===== src/rtl/beat_note_timer.sv =====
// beat_note_timer
// ---------------
// Holds the current note for a programmed number of beats and pulses
// note_done for one cycle when that note ends.
//
// It sits between the song-reading logic, which loads note/duration pairs,
// and the tone generator, which plays note_out while sounding is high.
//
// Ports
//   clock        system clock, all state updates on the rising edge
//   reset        synchronous, active-high; clears all state
//   beat         1-cycle tick from the beat generator (never two in a row)
//   play         level: 1 = run, 0 = pause (beats while paused are dropped)
//   load         start a new note; accepted only while busy = 0
//   note_in      note code captured on an accepted load (0 = rest)
//   duration_in  beat count captured on an accepted load (0 means 2^DUR_W)
//   note_out     registered note being timed, 0 when idle
//   sounding     busy & play (combinational)
//   busy         registered, high while a note is being timed
//   note_done    registered 1-cycle pulse at the end of a note
//   beats_left   remaining beats of the current note, 0 when idle
//   state_dbg_o  current FSM state, exposed for checkers
//
// Handshake: load is a request qualified by busy. A load is accepted in
// exactly the cycles where busy = 0 (including the cycle note_done = 1,
// which makes back-to-back notes gapless). A load while busy = 1 is
// dropped with no side effects. There is no separate acknowledge: the
// accepted load shows up as busy = 1 after the next rising edge.
module beat_note_timer #(
   parameter int NOTE_W = 6,
   parameter int DUR_W  = 6
) (
   input  logic              clock,
   input  logic              reset,
   input  logic              beat,
   input  logic              play,
   input  logic              load,
   input  logic [NOTE_W-1:0] note_in,
   input  logic [DUR_W-1:0]  duration_in,
   output logic [NOTE_W-1:0] note_out,
   output logic              sounding,
   output logic              busy,
   output logic              note_done,
   output logic [DUR_W:0]    beats_left,
   output logic              state_dbg_o
);

   typedef enum logic {
      ST_IDLE   = 1'b0,
      ST_TIMING = 1'b1
   } state_e;

   // Encoding of duration_in = 0: the full 2^DUR_W beats.
   localparam logic [DUR_W:0] FULL_DURATION = {1'b1, {DUR_W{1'b0}}};
   localparam logic [DUR_W:0] ONE_BEAT      = {{DUR_W{1'b0}}, 1'b1};

   state_e              state_q, state_d;
   logic [NOTE_W-1:0]   note_q, note_d;
   logic [DUR_W:0]      beats_q, beats_d;
   logic                done_q, done_d;

   logic                beat_taken;

   // Only a beat that arrives while running counts; a paused beat is lost.
   assign beat_taken = beat & play;

   always_comb begin
      state_d = state_q;
      note_d  = note_q;
      beats_d = beats_q;
      done_d  = 1'b0;

      unique case (state_q)
         ST_IDLE: begin
            // A beat coincident with the load is not counted: the count
            // only starts being decremented from TIMING.
            if (load) begin
               state_d = ST_TIMING;
               note_d  = note_in;
               beats_d = (duration_in == '0) ? FULL_DURATION
                                             : {1'b0, duration_in};
            end
         end

         ST_TIMING: begin
            if (beat_taken) begin
               if (beats_q > ONE_BEAT) begin
                  beats_d = beats_q - ONE_BEAT;
               end else begin
                  // Last beat: drop straight to IDLE so a load in the
                  // note_done cycle is accepted with no gap.
                  state_d = ST_IDLE;
                  note_d  = '0;
                  beats_d = '0;
                  done_d  = 1'b1;
               end
            end
         end

         default: begin
            state_d = ST_IDLE;
            note_d  = '0;
            beats_d = '0;
         end
      endcase
   end

   always_ff @(posedge clock) begin
      if (reset) begin
         state_q <= ST_IDLE;
         note_q  <= '0;
         beats_q <= '0;
         done_q  <= 1'b0;
      end else begin
         state_q <= state_d;
         note_q  <= note_d;
         beats_q <= beats_d;
         done_q  <= done_d;
      end
   end

   assign busy        = (state_q == ST_TIMING);
   assign sounding    = busy & play;
   assign note_out    = note_q;
   assign beats_left  = beats_q;
   assign note_done   = done_q;
   assign state_dbg_o = state_q;

endmodule


===== config.mk =====
export PLATFORM = ihp-sg13g2
export DESIGN_NAME = beat_note_timer
export DESIGN_NICKNAME = d
export VERILOG_FILES = /design/src/rtl/beat_note_timer.sv
export SDC_FILE = /design/constraint.sdc
export NUM_CORES = 1
export LEC_CHECK = 0
export BUFFER_PORTS_ARGS = -buffer_cell sg13g2_buf_2
export CAP_MARGIN = 10
export CORE_ASPECT_RATIO = 1.1
export CORE_MARGIN = 20
export CORE_UTILIZATION = 30
export CTS_BUF_LIST = sg13g2_buf_4 sg13g2_buf_8 sg13g2_buf_16
export DETAILED_ROUTE_END_ITERATION = 10
export PLACE_DENSITY = 0.57
export REMOVE_ABC_BUFFERS = 1
export SKIP_CTS_REPAIR_TIMING = 1
export SKIP_LAST_GASP = 1
export SLEW_MARGIN = 20
export SYNTH_ARGS = -nofsm -noshare
export SYNTH_HDL_FRONTEND = slang
export SYNTH_SLANG_ARGS = --single-unit
export TNS_END_PERCENT = 30

===== constraint.sdc =====
create_clock -name clock -period 0.8 [get_ports clock]
set_input_delay 0 -clock clock [delete_from_list [all_inputs] [get_ports clock]]
set_output_delay 0 -clock clock [all_outputs]
set_load 0.02 [all_outputs]

==> results of run 1 <==
-- logic make-up (layout without fill, tap and decap cells) --
| family | after synthesis | in the layout | synth area share |
|---|---|---|---|
| buffers and inverters | 12 | 80 | 0.0682 |
| flip-flops | 15 | 15 | 0.477 |
| XOR/XNOR | 3 | 3 | 0.0282 |
| AO/OA/AOI/OAI | 29 | 29 | 0.207 |
| AND/OR/NAND/NOR | 35 | 35 | 0.215 |
| other | 1 | 15 | 0.00471 |
-- metal layers --
layer	vias up	GRT usage	share of wire
Metal1	503	-	-
Metal2	385	0.107	0.54
Metal3	12	0.0687	0.45
Metal4	0	0	0.0094
Metal5	-	0	0
-- state kept, by name (all words and copies together), names as in the netlist --
| name | count |
|---|---|
| beats_left | 7 |
| note_out | 6 |
| busy | 1 |
| note_done | 1 |
-- how the worst max path moves through the flow --
stage,startpoint,end,slack (ns),cells after the start
final,beats_left[0]$_SDFFE_PP0P_,beats_left[5]$_SDFFE_PP0P_,-0.08,5
after global routing,beats_left[1]$_SDFFE_PP0P_,beats_left[3]$_SDFFE_PP0P_,-0.16,6
after CTS,busy$_SDFF_PP0_,note_out[4]$_SDFFE_PP0P_,-0.12,5
after detailed placement,busy$_SDFF_PP0_,note_out[4]$_SDFFE_PP0P_,-0.1,5
after global placement,beats_left[1]$_SDFFE_PP0P_,beats_left[5]$_SDFFE_PP0P_,-0.10,4
after floorplan,busy$_SDFF_PP0_,beats_left[1]$_SDFFE_PP0P_,-0.24,4
-- Yosys cell counts, drive strengths merged --
cell and n:
dfrbpq 15, a21oi 13, nand2 10, inv 8, a221oi 7, a22oi 7, nor2 7, nor2b 5
buf 4, nor3 4, nand3 3, xnor2 3, and2 2, nor4 2, o21ai 2, and3 1
and4 1, tiehi 1
-- layout by cell type (no fill, tap or decap) --
cell type,Yosys,final
buf_2,0,33
buf_1,2,29
tiehi,1,15
a21oi_1,12,12
dfrbpq_1,15,11
nand2_1,10,10
inv_1,8,8
a221oi_1,7,7
a22oi_1,7,7
nor2_1,6,6
buf_4,0,6
nor2b_1,4,4
dfrbpq_2,0,4
nor3_2,2,3
xnor2_1,3,3
nand3_1,3,3
buf_8,2,3
and2_1,2,2
o21ai_1,2,2
nor2b_2,1,1
and3_2,1,1
nor2_2,1,1
inv_2,0,1
a21oi_2,1,1
nor3_1,2,1
nor4_1,1,1
and4_1,1,1
nor4_2,1,1
-- power breakdown --
part | switching (mW) | internal, mW | total [mW]
clock network | 0.175 | 0.232 | 0.407
registers | 0.0359 | 1.09 | 1.12
logic | 0.225 | 0.201 | 0.426
total | 0.436 | 1.52 | 1.96
-- final cells by class --
class | instances | area [sq um] | share of cell area
Sequential cell | 15 | 742 | 0.327
Clock inverter | 1 | 5.44 | 0.00240
Timing Repair Buffer | 66 | 595 | 0.262
Tie cell | 15 | 109 | 0.0479
Clock buffer | 5 | 72.6 | 0.0319
Multi-Input combinational cell | 67 | 702 | 0.309
Inverter | 8 | 45.4 | 0.0200
-- through the flow --
step,instances,power (mW),setup TNS [ns]
floorplan,105,1.32,-2.80
global placement,168,1.53,-0.862
detailed placement,168,1.54,-1.08
CTS,174,1.95,-1.34
global route,177,2.05,-1.48
finish,177,1.96,-0.595
==> results.md, run 1 <==
- Final worst setup slack: -0.0805 ns
- Vias per Instance: around 5.1
- Largest stage delay, worst path: about 0.20 ns
- Hold wc startpoint: reset
- Routed WL: about 3800 um
- Minimum clock period: between 0.8 and 0.9 ns
- Ports: 34
- Sequential area share after synthesis: 0.477
- Syn Std Cell Area: around 0.0015 sq mm
- Final setup viols: 13
- Port bufs: 33
- DP Area: approximately 0.0021 sq mm
- Root buf cell: buf_4
- Register-to-Register Path Depth: 5
- Share of post-route cells with drive strength above 1: 0.311
- Area grow syn2layout: 47.3%
- CP max-delay cell: dfrbpq_2
- Vias in the first global route: around 920
- WP buf/inv: 1
- Final worst-path cycle share: 1.10
- Clk Latency, worst-skew pair: between 0.15 and 0.2 ns
- Nets@finish: 195
- Yosys cell types: 24
- Synth top area share: 0.477
- Hold Fails Final Rpt: 0
- Global-route wire length before repair: 5800 um
- Antenna violations before repair: 0
- Status: complete, but fails checks
- Die Y: about 120 um
- Peak fanout along the critical path: 4
- Most frequent CP cell: a221oi_1
- Lkg Pwr: 173 nW
- Largest net degree at the start of global routing: 9
- Design Area, Final: between 0.002 and 0.0025 sq mm
- Worst r2r src: beats_left[0]$_SDFFE_PP0P_
- RSZ-0062 raised after global routing: true
- Crit path required time: 0.84 ns
- Num CTS Buffers: 5
- First-pass iteration count of the detailed router: 4
- DR WL/cell: roughly 22 um
- GRT overflow: 0
- Fill cell count: about 320
- DRT iter0 DRCs: just over 40
- Avg Inst Size Synth: between 15 and 20 sq um
- Detail Route Metal3 WL: around 1700 um
- Ant diodes: 0
- Pwr dens: 862 mW/mm^2
- Fin Hold WS: 0.0231 ns
- Pre-CTS setup slack: -0.0989 ns
- Violated checks: setup timing
- GRT Util Overall: 0.0428
- Clock skew: 0.00287 ns
- Min-Delay Path Depth: 2
- DRC viols: 0
- Wire length on Metal4: between 30 and 40 um
- Longest Clk Path Bufs: 2
- CP top delay family: simple AND/OR/NAND/NOR gates
- Cell Chain, Critical Path: buf_1, nor3_2, and2_1, a221oi_1, a221oi_1
- Slew HR: 0.928
- CTS sink cnt: 15
- Syn. warnings: 1
- WL Metal2: roughly 2100 um
- Die W: around 110 um
- Post-route ant nets: 0
- Slew @ Worst Pin: between 0.15 and 0.2 ns
- Pins over their fanout limit: 0
- Routed vias: 900
- Max frequency: between 1000 and 1500 MHz
- CP Launch Type: register
- Fin util: 0.464
- WP data arrival: between 0.9 and 1 ns
- Initial Utilization: 0.315
- Gate Count Post-Synth: 95
- Routability cong.: 0.528
- Slew Viols, Final: 0
- Peak supply drop: just under 8 mV
- Max_cap viols: 0
- Worst setup path category: reg2reg
- Register bit total from synthesis: 15
- Core area: between 0.004 and 0.005 sq mm
- Hold worst-path end: note_out[3]$_SDFFE_PP0P_
- TAP cells: 0
- Die Area: approximately 0.012 sq mm
- Final HPWL DP: between 3000 and 4000 um
- Clk slew on worst S/H paths: approximately 0.040 ns
- Leading area contributor after synthesis: dfrbpq_1
- CTS H-tree lvls: 2
- CTS tree: built
- Worst min path class: in2reg
- R2r endpoint: beats_left[5]$_SDFFE_PP0P_
- Area contributors post-synth: dfrbpq_1 48%, a21oi_1 7.1%, a221oi_1 6.6%
- Rows: 19
- Worst setup EP type: register
- R2R Setup Slk: -0.08 ns
No activity file was read; power rests on OpenSTA's default activity.
==> run 2, diff against run 1 <==
Settings changed: ABC_AREA set to 1, CORE_AREA set to 20 20 83 86, CORE_ASPECT_RATIO 1.1 to unset, CORE_MARGIN 20 to unset, CORE_UTILIZATION 30 to unset, DIE_AREA set to 0 0 103 106, PLACE_DENSITY 0.57 to 0.69.
==> run 2 against run 1 <==
Against the previous run:
- the flow still finishes with violations (setup timing)
- power is 2.1% lower
- global-route usage is 0.64 points higher
- die area down 13%
- flip-flop and latch count did not move
- sequential power barely moved
- non-clock buffer count down 7
- critical path depth grew 1
- synthesized cell count grew 8.4%
- register-to-register slack better by 0.04 ns
- first-iteration DRC count increased by 27%
- worst hold slack got worse by 0.0098 ns
==> results.md, run 2 <==
- Hold Fails Final Rpt: 0
- Crit path required time: 0.86 ns
- DP Area: 0.00198 sq mm
- Violated checks: setup timing
- Leading area contributor after synthesis: dfrbpq_1
- Gate Count Post-Synth: a little over 100
- Clock network power share: 0.219
- Count leader, synth: nand2_1
- Nets@finish: just under 200
- Lkg Pwr: about 110 nW
- Multi-input gate area: between 600 and 700 sq um
- Clk slew on worst S/H paths: 0.04 ns
- Num CTS Buffers: 5
- Antenna violations before repair: 0
- Max frequency: 1190 MHz
- CP top delay family: simple AND/OR/NAND/NOR gates
- Cell Chain, Critical Path: nor2_2, nand3_1, nand2_1, nand2_2, nand2_1, a21oi_1
- Max_cap viols: 0
- Final worst setup slack: -0.0413 ns
- Max FFs per register: 7
- DRC viols: 0
- GRT overflow: 0
- Commonest non-fill, non-tap cell in the layout: buf_2
- Largest net degree at the start of global routing: 9
- Worst r2r src: beats_left[4]$_SDFFE_PP0P_
- WL Metal2: ~2200 um
- Register Area: 742 sq um
- Ant diodes: 0
- CP max-delay cell: dfrbpq_2
- Most frequent CP cell: nand2_1
- Hold wc startpoint: note_in[0]
- Die Y: around 110 um
- Yosys cell types: 18
- Area grow syn2layout: 51.2%
- Ports: 34
- Die Area: 0.0109 sq mm
- Worst setup path category: reg2reg
- First-pass iteration count of the detailed router: 4
- Main synth FF type: dfrbpq_1
- CTS sink cnt: 15
- Port bufs: 33
- Gate power share: 0.204
- Register share of total power: 0.577
- Longest Clk Path Bufs: 2
- Slew Viols, Final: 0
- CTS tree: built
- Detail Route Metal3 WL: approximately 1300 um
- Worst setup EP type: register
- Core area: between 0.003 and 0.004 sq mm
- Routed WL: about 3600 um
- DRT iter0 DRCs: 52
- Routed vias: between 800 and 900
- Avg Inst Size Synth: ~14 sq um
- Switching share of total power: 0.225
- TAP cells: 0
- Vias per Instance: between 4 and 5
- Final worst-path cycle share: 1.05
- CP Launch Type: register
- Final HPWL DP: 2760 um
- Root buf cell: buf_4
- Sw Pwr: around 430 uW
- Pre-CTS setup slack: -0.0616 ns
- Syn Std Cell Area: between 0.001 and 0.0015 sq mm
- Fill cell count: about 230
- Setup crit start: beats_left[4]$_SDFFE_PP0P_
- Internal power: 1.48 mW
- Most frequent cells in the layout: 35 x buf_2, 21 x nand2_1, 19 x a21oi_1
- Post-synth top cells: 24 x nand2_1, 21 x a21oi_1, 15 x dfrbpq_1
- Die W: 103 um
- Syn. warnings: 1
- Peak supply drop: 8.59 mV
- Pins over their fanout limit: 0
- Pwr dens: ~860 mW/mm^2
- Post-route ant nets: 0
- Design Area, Final: around 0.0022 sq mm
- Synth top area share: 0.497
- Worst min path class: in2reg
- Wire length on Metal4: approximately 82 um
- Peak fanout along the critical path: 6
- Clock skew: about 0.007 ns
- Clk Latency, worst-skew pair: 0.19 ns
- Slew HR: 0.940
- WP data arrival: about 0.91 ns
- WP buf/inv: 0
- Global-route wire length before repair: 5550 um
- RSZ-0062 raised after global routing: true
- Status: complete, but fails checks
- Register bit total from synthesis: 15
- Final setup viols: 11
- Minimum clock period: 0.841 ns
- DR WL/cell: ~20 um
- Area contributors post-synth: dfrbpq_1 50%, a21oi_1 13%, nand2_1 12%
- Vias in the first global route: around 880
- Rows: 16
- Sequential area share after synthesis: 0.497
- Share of post-route cells with drive strength above 1: 0.350
- GRT Util Overall: 0.0491
- CTS H-tree lvls: 2
- Fin Hold WS: roughly 0.013 ns
- Initial Utilization: 0.392
- Largest stage delay, worst path: approximately 0.19 ns
- Routability cong.: 0.490
- Slew @ Worst Pin: approximately 0.15 ns
run 2: cell count changes in the layout (fill, tap and decap cells not counted), moves of 3 or more:
| cell | before | now |
|---|---|---|
| o21ai_1 | 2 | 9 |
| nor2b_1 | 4 | 1 |
| nor3_2 | 3 | 0 |
| buf_1 | 29 | 18 |
| a21oi_1 | 12 | 19 |
| nand2_1 | 10 | 21 |
| a22oi_1 | 7 | 0 |
| a221oi_1 | 7 | 0 |
| dlygate4sd3_1 | 0 | 5 |
| nor2_1 | 6 | 2 |
| nor2_2 | 1 | 4 |
| nand2_2 | 0 | 7 |
run 2: routing by layer:
metal	GRT usage	part of all wire	up-vias
Metal1	-	-	493
Metal2	0.145	0.61	361
Metal3	0.0639	0.37	16
Metal4	0	0.023	0
Metal5	0	0	-
run 2: worst paths after layout:
path	cells after the start	endpoint	slack, ns
setup reg to reg	6	note_out[4]$_SDFFE_PP0P_	-0.04
setup / recovery	6	note_out[4]$_SDFFE_PP0P_	-0.04
hold / removal	3	note_out[0]$_SDFFE_PP0P_	0.01
hold reg to reg	2	note_out[1]$_SDFFE_PP0P_	0.30
run 2: cell families (layout without fill, tap and decap cells):
logic type / Yosys count / count (layout) / synth area share
DFF: 15 / 15 / 0.497
other: 1 / 15 / 0.00491
and+or+nand+nor: 45 / 45 / 0.253
AOI/OAI and AO/OA: 30 / 30 / 0.184
xor gates and xnor gates: 1 / 1 / 0.00982
buffers and inverters: 11 / 74 / 0.0515
run 2: layout make-up:
| cell class | count | area share |
|---|---|---|
| clock buffer | 5 | 0.0325 |
| clock inverter | 1 | 0.00244 |
| inverter | 9 | 0.0284 |
| multi-input combinational | 76 | 0.308 |
| sequential | 15 | 0.332 |
| tie | 15 | 0.0487 |
| timing repair buffer | 59 | 0.248 |
run 2: power groups by stage:
| stage | combinational, mW | clock, mW | sequential [mW] |
|---|---|---|---|
| global placement | 0.329 | 0 | 1.11 |
| detailed placement | 0.332 | 0 | 1.11 |
| CTS | 0.335 | 0.431 | 1.10 |
| finish | 0.392 | 0.419 | 1.11 |
| floorplan | 0.153 | 0 | 1.15 |
| global route | 0.436 | 0.476 | 1.11 |
run 2: worst min-delay path: cells and delay by family:
kind	cells	cell delay (ns)
buffers and inverters	1	0.06
AND/OR/NAND/NOR	1	0.04
AO/OA/AOI/OAI	1	0.06
run 2: metrics by stage:
stage	TNS [ns]	util	cells	power (mW)
2_1_floorplan	-1.73	-	115	1.30
3_3_place_gp	-0.172	0.524	163	1.44
3_5_place_dp	-0.227	0.524	163	1.44
4_1_cts	-0.395	0.545	169	1.87
5_1_grt	-1.13	0.592	180	2.02
6_report	-0.279	0.592	180	1.92
